<file path="config.mk">
export PLATFORM = asap7
export DESIGN_NAME = ff_bank
export DESIGN_NICKNAME = d
export VERILOG_FILES = /design/src/rtl/ff_bank_pkg.sv /design/src/rtl/ff_cell.sv /design/src/rtl/ff_bank.sv
export SDC_FILE = /design/constraint.sdc
export NUM_CORES = 1
export LEC_CHECK = 0
export BUFFER_PORTS_ARGS = -buffer_cell BUFx2_ASAP7_75t_R
export CAP_MARGIN = 10
export CORE_MARGIN = 2
export CORE_UTILIZATION = 30
export CORNER = BC
export DETAILED_ROUTE_END_ITERATION = 8
export PLACE_DENSITY = 0.56
export SYNTH_ARGS = -nofsm -noshare
export SYNTH_HDL_FRONTEND = slang
export SYNTH_HIERARCHICAL = 1
export SYNTH_MINIMUM_KEEP_SIZE = 0
export SYNTH_SLANG_ARGS = --single-unit
</file>
<file path="constraint.sdc">
# times in ps, capacitances in fF
create_clock -name clk -period 230 [get_ports clk]
set_input_delay 23 -clock clk [delete_from_list [all_inputs] [get_ports clk]]
set_output_delay 23 -clock clk [all_outputs]
set_load 0.5 [all_outputs]
</file>
<file path="src/rtl/ff_bank_pkg.sv">
// rtl/ff_bank_pkg.sv - mode encodings shared by the flip-flop bank and its cells
package ff_bank_pkg;

  typedef enum logic [1:0] {
    FF_D  = 2'b00,
    FF_T  = 2'b01,
    FF_JK = 2'b10,
    FF_SR = 2'b11
  } ff_mode_t;

endpackage

</file>
<file path="src/rtl/ff_cell.sv">
// rtl/ff_cell.sv - one storage bit with selectable D/T/JK/SR behaviour
import ff_bank_pkg::*;

module ff_cell #(
  parameter logic RST_BIT = 1'b0
) (
  input  logic     clk,
  input  logic     rst,
  input  logic     en,
  input  ff_mode_t mode,
  input  logic     a,
  input  logic     b,
  output logic     q,
  output logic     q_n,
  output logic     q_next,
  output logic     illegal
);

  // Next-state selection; an S=R=1 request holds the bit and is flagged.
  always_comb begin
    q_next  = q;
    illegal = 1'b0;
    if (en) begin
      case (mode)
        FF_D:  q_next = a;
        FF_T:  q_next = q ^ a;
        FF_JK: begin
          case ({a, b})
            2'b01:   q_next = 1'b0;
            2'b10:   q_next = 1'b1;
            2'b11:   q_next = ~q;
            default: q_next = q;
          endcase
        end
        FF_SR: begin
          case ({a, b})
            2'b01:   q_next = 1'b0;
            2'b10:   q_next = 1'b1;
            2'b11:   illegal = 1'b1;
            default: q_next = q;
          endcase
        end
        default: q_next = q;
      endcase
    end
  end

  // State register; the complement is registered too so q_n never glitches.
  always_ff @(posedge clk) begin
    if (rst) begin
      q   <= RST_BIT;
      q_n <= ~RST_BIT;
    end else begin
      q   <= q_next;
      q_n <= ~q_next;
    end
  end

endmodule

</file>
<file path="src/rtl/ff_bank.sv">
// rtl/ff_bank.sv - WIDTH-bit flip-flop bank with change flags, SR error and event counter
import ff_bank_pkg::*;

module ff_bank #(
  parameter int               WIDTH   = 8,
  parameter logic [WIDTH-1:0] RST_VAL = {WIDTH{1'b0}},
  parameter int               CNT_W   = 16
) (
  input  logic             clk,
  input  logic             rst,
  input  logic             en,
  input  logic [1:0]       mode,
  input  logic [WIDTH-1:0] a,
  input  logic [WIDTH-1:0] b,
  output logic [WIDTH-1:0] q,
  output logic [WIDTH-1:0] q_n,
  output logic [WIDTH-1:0] changed,
  output logic             err,
  output logic [CNT_W-1:0] chg_cnt
);

  localparam logic [CNT_W-1:0] CNT_MAX = '1;

  logic [WIDTH-1:0] q_next;
  logic [WIDTH-1:0] illegal;
  ff_mode_t         mode_e;

  assign mode_e = ff_mode_t'(mode);

  for (genvar i = 0; i < WIDTH; i++) begin : g_cell
    ff_cell #(
      .RST_BIT (RST_VAL[i])
    ) u_cell (
      .clk     (clk),
      .rst     (rst),
      .en      (en),
      .mode    (mode_e),
      .a       (a[i]),
      .b       (b[i]),
      .q       (q[i]),
      .q_n     (q_n[i]),
      .q_next  (q_next[i]),
      .illegal (illegal[i])
    );
  end

  // Change flags and SR error; both clear on a held edge since q_next equals q there.
  always_ff @(posedge clk) begin
    if (rst) begin
      changed <= '0;
      err     <= 1'b0;
    end else begin
      changed <= q_next ^ q;
      err     <= |illegal;
    end
  end

  // Count edges on which any bit moved, sticking at the maximum value.
  always_ff @(posedge clk) begin
    if (rst) begin
      chg_cnt <= '0;
    end else if (en && (q_next != q) && (chg_cnt != CNT_MAX)) begin
      chg_cnt <= chg_cnt + 1'b1;
    end
  end

endmodule

</file>
After elaboration in Yosys (flattened, before gate mapping)
Cells that the tools add are included. W data, S select, Z words.

Flip-flop bits (word level): 41. Input bits: 21. Output and inout port bits: 41. Word-level logic and storage cells: 134.

$add $sub $neg: 1. Equal/unequal tests: 29. Mux-type cells: 56. Bitwise gates (word level): 25. Reduce and logical (&&, ||, !) cells: 4.

Operators with widths (count): $eq A2 B2 Y1 const B (18); $mux W1 (32); $pmux W1 S4 (8); $pmux W1 S3 (8); $eq A2 B1 Y1 const B (9); $add A16 B1 Y16 const B (1); $ne A16 B16 Y1 const B (1); $not A1 Y1 (16); $pmux W1 S2 (8); $ne A8 B8 Y1 (1); $reduce_or A8 Y1 (1); $xor A1 B1 Y1 (8); $xor A8 B8 Y8 (1); $logic_and A1 B1 Y1 (2); $logic_not A2 Y1 (1).

Depth between registers and ports, before layout
Gate-level depths: netlist of run 1.

Word-level depth: 7. Mapped depth: 10. Mapped depth without buffers: 9.

Hierarchy
Netlist of run 1, hierarchy kept.

Modules (own cells, without submodules): ff_cell (instances 8, cells each 23, area an instance 2.464 sq um, sequential area each 0.583 sq um); ff_bank (instances 1, cells each 138, area an instance 18.415 sq um, sequential area each 7.290 sq um).

Worst setup path after synthesis of run 1
OpenSTA, ideal clock, no wires.

Kind: reg-to-reg. Start: reg g_cell[4].u_cell.q. End: reg chg_cnt[5]. Setup time: 15.3 ps. Arrival: 219.2 ps. Required time: 214.7 ps. Path slack: -4.5 ps. Cell stages (with the launch flop): 11. Buffers on the path: 1. Period minus slack after synthesis: 234.5 ps. Path through: DFFHQNx1 > INVx1 > AND2x2 > OAI21x1 > AND2x2 > XNOR2x2 > AND4x1 > AOI221x1 > BUFx6f > NAND3x2 > AND3x2.

Longest elaborated chain between the ends: 7. Elaborated cells on any way between the ends: 9. Classes of those cells: eq/ne: 1; mux: 4; bitwise: 2; reduce/logical: 2.

Ends and longest elaborated chain: start: declaration (line ff_cell.sv:13) `output logic q,`; start signal: assignment (line ff_cell.sv:54) `q <= q_next;`; $not A1 Y1 (line ff_cell.sv:31) `2'b11: q_next = ~q;`; $pmux W1 S3 (line ff_cell.sv:28) `case ({a, b})`; $pmux W1 S4 (line ff_cell.sv:24) `case (mode)`; $mux W1 (*) (line ff_cell.sv:23) `if (en) begin`; named net q_next[4] (line ff_bank.sv:24) `logic [WIDTH-1:0] q_next;`; $ne A8 B8 Y1 (*) (line ff_bank.sv:62) `end else if (en && (q_next != q) && (chg_cnt != CNT_MAX)) begin`; $logic_and A1 B1 Y1 (*) (2 in a row) (line ff_bank.sv:62); end signal: assignment (line ff_bank.sv:63) `chg_cnt <= chg_cnt + 1'b1;`; end: declaration (line ff_bank.sv:19) `output logic [CNT_W-1:0] chg_cnt`.

Mark *: on every way through the listed nets, which the timed path passes. The rest lies on a longest branch. A chain may end at the register's enable or synchronous reset.

Worst setup path after layout of run 1
Start: reg g_cell[3].u_cell.q. End: reg chg_cnt[5].

Longest elaborated chain between the ends: 7. Elaborated cells on any way between the ends: 9. Classes of those cells: eq/ne: 1; mux: 4; bitwise: 2; reduce/logical: 2.

Ends and longest elaborated chain (line): start: declaration (ff_cell.sv:13); start signal: assignment (ff_cell.sv:54); $not A1 Y1 (ff_cell.sv:31); $pmux W1 S3 (ff_cell.sv:28); $pmux W1 S4 (ff_cell.sv:24); $mux W1 (*) (ff_cell.sv:23); named net q_next[3] (ff_bank.sv:24); $ne A8 B8 Y1 (*) (ff_bank.sv:62); $logic_and A1 B1 Y1 (*) (2 in a row) (ff_bank.sv:62).

Marks and branches as above.

==> metrics.txt, run 1 <==
outcome=complete, no violations; initial cell density of the core=30.8%; M2 wire length=348 um; worst r2r path cells=10; hold_buf cts=0; Port Buf Inserts=61; Synth Register Bits=41; First-pass DRT Iterations=4; Synth top area share=31.4%; post-CTS setup buffer count=0; top-level port count=62; Tightest Hold Check Type=in -> reg; die width=15.3 um; nets=465; Cell Area, Synth=38.1 um^2; Max clock buf depth=2; share of layout cells above drive strength 1=47.1%; antenna viol nets, final=0; syn_area_per_cell=0.118 um^2; # diodes=0; crit path from=g_cell[3].u_cell/q$_SDFF_PP0_; TritonCTS clock tree=done; final core occ=41.0%; dpl hpwl=712 um; fin. max-slew vios=0; peak supply drop=5770 uV; Slew HR=76.6%; most common cell after layout, fill and taps aside=INVx1; clock latency at the later pin of the worst-skew pair=43 ps; H-tree lvl count=2; critical path arrival=265 ps; Ys Warns=40; final hold vios=0; FMAX=4360 MHz; leakage=0.0333 uW; register area=12.0 um^2; GRT Util Overall=4.53%; critical path class=reg -> reg; Place WS=-41.5 ps; fin crit period=229 ps; routability cong.=0.536; # rows=41; CP Capture Type=register; Routed WL=841 um; skew final=2.39 ps; CTS buffer count=5; ys flop type=DFFHQNx1; Synth Net Count=343; post-synth top area cell=DFFHQNx1; area of the core=124 um^2; clock-pin slew on the worst setup and hold paths=19 ps; Final period util=99.7%; Setup TNS=0 ps; unrepaired setup endpoints after global routing=true; power per cell area=13,300 nW/um^2; RR Endpoint=chg_cnt[5]$_SDFFE_PP0P_; Worst setup SP type=register; register area share after synthesis=31.4%; pin count of the biggest net entering global routing=21; Overflow after GRT=0; cells after synthesis=322; first-pass GRT wire length=1370 um; via/cell ratio=5.71; post-synth cell types=32; final setup violation count=0; Worst Max-Slew Pin Slew=74.9 ps; drt drc=0; origin of the critical flop-to-flop path=g_cell[3].u_cell/q$_SDFF_PP0_; critical path endpoint=chg_cnt[5]$_SDFFE_PP0P_; via count=3,001; vias in the first global route=2,931; M3 WL=351 um; DR WL/cell=1.60 um; data required time of the worst path=265 ps; most frequent cells in the layout=69 x INVx1, 61 x BUFx2, 53 x BUFx3; Async SR Flop Fraction=0%; maxcap violations=0; final worst-path setup slack=0.803 ps; TritonCTS Sinks=41; initial drt markers=65; multi-input combinational cell area=22.4 um^2; Root Driver=BUFx4; Die Span Y=15.3 um; M4 routed wirelength=106 um; r2r setup slk=0.8 ps; CP max FO=10; Area contributors post-synth=DFFHQNx1 31%, INVx1 7.9%, AND3x1 6.7%, AND2x2 5.7%, OAI21x1 5.2%; die area=233 um^2; area delta synth->final=33.0%; fill count=683
## where the power goes
group          total [uW]  switching [uW]  internal (uW)
sequential            297            8.85            288
clock                 178            94.0           83.9
combinational         200            89.3            110
total                 675             192            483
## how the worst min path moves through the flow
stage	startpoint	endpoint	slack, ps	depth (start not counted)
after detailed placement	chg_cnt[15]$_SDFFE_PP0P_	chg_cnt[15]$_SDFFE_PP0P_	40	1
after CTS	rst	chg_cnt[15]$_SDFFE_PP0P_	9	2
after global placement	chg_cnt[15]$_SDFFE_PP0P_	chg_cnt[15]$_SDFFE_PP0P_	40	1
final	rst	chg_cnt[10]$_SDFFE_PP0P_	11	2
after global routing	rst	chg_cnt[10]$_SDFFE_PP0P_	11	2
after floorplan	rst	g_cell[0].u_cell/q_n$_SDFF_PP1_	25	2
## metal layers
layer,track usage [%],vias up,part of all wire (%)
M7,0,-,0
M5,1.47,0,4.2
M3,8.14,136,42
M4,3.04,29,13
M2,9.67,1553,41
M6,0,0,0
M1,-,1283,-
## worst max-delay path: stages (launching register included)
cell and delay (ps):
DFFHQNx1 44, INVx1 12, AND2x2 16, OAI21x1 9, AND2x2 16, XNOR2x2 22
AND4x2 30, AOI221x1 16, BUFx6f 22, NAND3x2 11, AND3x2 22
## sequential cells by signal (all words and copies together), names as in the netlist
signal / count
g_cell.u_cell/q: 8
err: 1
g_cell.u_cell/q_n: 8
changed: 8
chg_cnt: 16
## final cells by class
type	instances	area share, %
Clock buffer	6	1.47
Timing Repair Buffer	118	19.1
Clock inverter	1	0.144
Sequential cell	41	23.6
Inverter	77	6.87
Tap cell	82	4.72
Multi-Input combinational cell	201	44.2
## kinds of logic after synthesis
logic type	share of synthesized area, %
DFF	31.4
xor gates and xnor gates	3.82
and+or+nand+nor	37.4
AOI/OAI and AO/OA	17.4
buffers and inverters	10.1
## through the flow
stage	hold WS [ps]	area, um^2	total power (uW)	cells
after floorplan	24.6	38.2	418	322
after global placement	39.5	49.9	508	519
after detailed placement	40.1	49.9	509	519
after CTS	8.61	50.7	681	526
after global routing	11.1	50.7	698	526
final	10.8	50.7	675	526
## cell usage after synthesis (5+ instances only)
cell,instances
AND2x2,25
AND3x1,29
AND3x2,18
AO21x1,9
AOI21x1,5
DFFHQNx1,41
INVx1,69
INVx2,8
NAND2x1,20
NAND3x1,9
NOR2x1,18
OA31x2,8
OAI21x1,17
OR4x1,5
XNOR2x2,8
## what timing repair did
item,CTS,global route
endpoints found under the setup margin,1,10
resized for setup,1,0
pin swaps,0,1
endpoints found under the hold margin,0,0
No activity file was read; power rests on OpenSTA's default activity.
==> run 2, diff against run 1 <==
Settings changed: BUFFER_PORTS_ARGS -buffer_cell BUFx2_ASAP7_75t_R to default, DONT_BUFFER_PORTS from default to 1, PLACE_DENSITY 0.56 to 0.52.
==> metrics.txt, run 2 (same netlist as run 1, synthesis figures left out) <==
final hold vios=0; placed insts=436; antenna viol nets, final=0; clock-pin slew on the worst setup and hold paths=19 ps; peak supply drop=6670 uV; Root Driver=BUFx4; fill count=624; vias in the first global route=2,470; GRT Util Overall=4.27%; total power draw=668 uW; Largest Register=chg_cnt; Overflow after GRT=0; data required time of the worst path=266 ps; critical path arrival=267 ps; area of the core=124 um^2; Port Buf Inserts=0; FMAX=4330 MHz; drt drc=0; leakage=0.0286 uW; final std cells w/o fill=445; Tightest Hold Check Type=in -> reg; r2r setup slk=-0.7 ps; first-pass GRT wire length=1240 um; via/cell ratio=5.89; pin count of the biggest net entering global routing=34; final setup violation count=1; crit path from=g_cell[2].u_cell/q$_SDFF_PP0_; routability cong.=0.534; fin. max-slew vios=0; Worst Hold Margin=2.13 ps; power per cell area=15,000 nW/um^2; maxcap violations=0; P_int=494 uW; H-tree lvl count=2; First-pass DRT Iterations=3; Routed WL=818 um; Final period util=100%; Worst setup SP type=register; violated checks=setup timing; fin crit period=231 ps; sw frac=26.0%; share of layout cells above drive strength 1=35.5%; M3 WL=339 um; dpl hpwl=652 um; top-level port count=62; initial cell density of the core=30.8%; CP Capture Type=register; die area=233 um^2; final core occ=36.0%; RR Endpoint=chg_cnt[5]$_SDFFE_PP0P_; TritonCTS clock tree=done; Slew HR=70.4%; CTS buffer count=5; area post-placement=43.3 um^2; origin of the critical flop-to-flop path=g_cell[2].u_cell/q$_SDFF_PP0_; critical path endpoint=chg_cnt[5]$_SDFFE_PP0P_; area delta synth->final=16.9%; max reg flops=16; Die Span Y=15.3 um; M4 routed wirelength=122 um; nets=383; unrepaired setup endpoints after global routing=true; # rows=41; Clock power frac=33.1%; initial drt markers=37; via count=2,621; P_sw=174 uW; clock latency at the later pin of the worst-skew pair=43 ps; # diodes=0; most common cell after layout, fill and taps aside=INVx1; outcome=finished, violations left; Max clock buf depth=2; die width=15.3 um; M2 wire length=304 um; final worst-path setup slack=-0.727 ps; CP max FO=10; Finished Cell Area=44.6 um^2; Flop pwr share=44.4%; critical path class=reg -> reg; most frequent cells in the layout=69 x INVx1, 41 x DFFHQNx1, 34 x BUFx3; Comb power frac=22.5%; DR WL/cell=1.84 um; TritonCTS Sinks=41; Worst Max-Slew Pin Slew=94.8 ps; worst r2r path cells=10; skew final=2.31 ps
==> run 2: cell count changes in the layout (fill, tap and decap cells not counted), sizes merged <==
cell  change
BUF      -81
==> run 2: how the worst min path moves through the flow <==
stage               startpoint                         endpoint  slack, ps  cells after the start
floorplan                  rst  g_cell[0].u_cell/q_n$_SDFF_PP1_         25                      2
global placement           rst         chg_cnt[15]$_SDFFE_PP0P_         26                      1
detailed placement         rst         chg_cnt[15]$_SDFFE_PP0P_         25                      1
CTS                        rst         chg_cnt[14]$_SDFFE_PP0P_          2                      2
global route               rst         chg_cnt[14]$_SDFFE_PP0P_          3                      2
finish                     rst          chg_cnt[4]$_SDFFE_PP0P_          2                      2
==> run 2: metrics by stage <==
step	TNS, ps	setup slack, ps
after floorplan	-4.06	-2.29
after global placement	-9.94	-4.77
after detailed placement	-12.3	-5.36
after CTS	-0.811	-0.811
after global routing	-37.2	-8.93
final	-0.727	-0.727
==> run 2: layout make-up <==
class / count / area [um^2] / area share, %
repair buffers: 36 / 3.19 / 7.16
multi-input cells: 201 / 22.4 / 50.3
flip-flops and latches: 41 / 12.0 / 26.8
clock buffers: 7 / 1.06 / 2.39
well taps: 82 / 2.39 / 5.36
inverters: 77 / 3.48 / 7.82
clock inverters: 1 / 0.0729 / 0.164
==> run 2: power groups by stage <==
| stage | Clock (uW) | Sequential (uW) | Combinational (uW) |
|---|---|---|---|
| after floorplan | 0 | 306 | 112 |
| after global placement | 0 | 308 | 147 |
| after detailed placement | 0 | 307 | 148 |
| after CTS | 225 | 297 | 152 |
| after global routing | 233 | 297 | 159 |
| final | 221 | 297 | 150 |
==> run 2: critical path, stage by stage (launching register included) <==
cell      delay (ps)
DFFHQNx1          44
INVx1             12
AND2x2            16
OAI21x1            9
AND2x2            15
XNOR2x2           22
AND4x2            30
AOI221x1          17
BUFx6f            22
NAND3x2           11
AND3x2            22
==> run 2: per-layer routing <==
layer	global-route usage [%]	vias to the layer above	part of all wire, %
M3	7.66	110	41
M6	0	0	0
M7	0	-	0
M5	1.85	0	6.4
M2	8.12	1356	37
M1	-	1121	-
M4	3.59	34	15
==> run 2: what timing repair did <==
action                                  4_1_cts  5_1_grt
resized for setup                             0        2
pin swaps                                     0        1
endpoints found under the hold margin        31        0
hold buffers                                  1        0
endpoints found under the setup margin        1       12
setup buffers                                 0        0
==> run 3, diff against run 2 <==
Settings changed: PLACE_DENSITY 0.52 to 0.5.
Clock period 230 ps to 283 ps, I/O delays scaled along.
==> metrics.txt, run 3 (same netlist as run 1, synthesis figures left out) <==
initial cell density of the core=30.8%; Final period util=86.3%; first-pass GRT wire length=1260 um; pin count of the biggest net entering global routing=33; area delta synth->final=10.7%; Max clock buf depth=2; fill count=614; M3 WL=353 um; drt drc=0; M2 wire length=339 um; placed insts=402; CP Cell Sequence=INVx1 > AND2x2 > OAI21x1 > AND2x2 > XNOR2x2 > AND4x1 > AOI221x1 > BUFx3 > NAND3x2 > AND3x2; TritonCTS Sinks=41; CP Capture Type=register; final hold vios=0; nets=364; unrepaired setup endpoints after global routing=false; maxcap violations=0; delay-heaviest family, CP=simple AND/OR/NAND/NOR gates; via count=2,594; Setup TNS=0 ps; Worst Max-Slew Pin Slew=97.8 ps; cell count of the worst hold path=3; outcome=complete, no violations; Slew HR=69.5%; peak supply drop=5590 uV; DR WL/cell=1.97 um; worst r2r path cells=10; cts repair resizes=0; final worst-path setup slack=38.8 ps; Stages on worst setup path=10; Largest Register=chg_cnt; GRT Util Overall=4.41%; post-CTS setup buffer count=0; critical path class=reg -> reg; H-tree lvl count=2; most frequent cells in the layout=69 x INVx1, 41 x DFFHQNx1, 29 x AND3x1; TritonCTS clock tree=done; First-pass DRT Iterations=4; Max stage delay cell, worst path=DFFHQNx1; die width=15.3 um; # diodes=0; antenna viol nets, final=0; Overflow after GRT=0; Root Driver=BUFx4; area post-placement=40.2 um^2; Crit path top cell by count=AND2x2; vias in the first global route=2,441; critical path arrival=280 ps; final setup violation count=0; power per cell area=11,500 nW/um^2; area of the core=124 um^2; clock latency at the later pin of the worst-skew pair=43 ps; Place WS=31.8 ps; total power draw=487 uW; max reg flops=16; Tightest Hold Check Type=in -> reg; die area=233 um^2; # rows=41; clock-pin slew on the worst setup and hold paths=18 ps; CTS buffer count=5; via/cell ratio=6.10; Port Buf Inserts=0; hold_buf cts=11; Worst setup SP type=register; CP peak stage delay=43 ps; fin crit period=244 ps; CP max FO=10; Die Span Y=15.3 um; initial drt markers=42; routability cong.=0.528; data required time of the worst path=319 ps; most common cell after layout, fill and taps aside=INVx1; fin. max-slew vios=0; Routed WL=839 um; share of layout cells above drive strength 1=30.9%; dpl hpwl=642 um; final std cells w/o fill=425; FMAX=4100 MHz; skew final=2.33 ps; Finished Cell Area=42.2 um^2; leakage=0.0257 uW; M4 routed wirelength=103 um; sum of buffers and inverters on the critical path=2; top-level port count=62
[run 3: cell types whose count changed in the layout (fill, tap and decap cells not counted), sizes merged]
cell,before,now
BUF,43,23
[run 3: stage by stage]
stage | utilization [%] | hold WS [ps]
after global placement | 32.5 | 29.6
final | 34.1 | 1.57
after detailed placement | 32.5 | 29.9
after global routing | 34.1 | 0.0747
after floorplan | - | 29.9
after CTS | 33.8 | 0.0359
[run 3: final timing paths]
kind / slack (ps) / endpoint / start
setup / recovery: 39 / chg_cnt[5]$_SDFFE_PP0P_ / g_cell[5].u_cell/q$_SDFF_PP0_
setup reg to reg: 39 / chg_cnt[5]$_SDFFE_PP0P_ / g_cell[5].u_cell/q$_SDFF_PP0_
hold / removal: 2 / g_cell[3].u_cell/q_n$_SDFF_PP1_ / a[3]
hold reg to reg: 39 / chg_cnt[15]$_SDFFE_PP0P_ / chg_cnt[15]$_SDFFE_PP0P_
[run 3: area by class of cell]
type                            count  area [um^2]  share of cell area [%]
Multi-Input combinational cell    201         22.3                    52.9
Sequential cell                    41         12.0                    28.3
Inverter                           77         3.48                    8.25
Tap cell                           82         2.39                    5.66
Timing Repair Buffer               17         1.25                    2.97
Clock buffer                        6        0.744                    1.76
Clock inverter                      1       0.0729                   0.173
[run 3: tightest hold or removal path, delay by kind of cell]
kind            cells  cell delay [ps]
compound gates      1               12
simple gates        2               17
[run 3: report_power, final]
group | internal [uW] | switching, uW
sequential | 234 | 7.10
combinational | 50.9 | 50.7
clock | 68.1 | 75.7
total | 353 | 133
[run 3: layer usage]
metal  part of all wire [%]  track usage (%)  vias to the layer above
M1                        -                -                     1082
M2                       40             8.89                     1359
M3                       42             7.86                      117
M4                       12             3.50                       36
M5                      4.9             1.59                        0
M6                        0                0                        0
M7                        0                0                        -
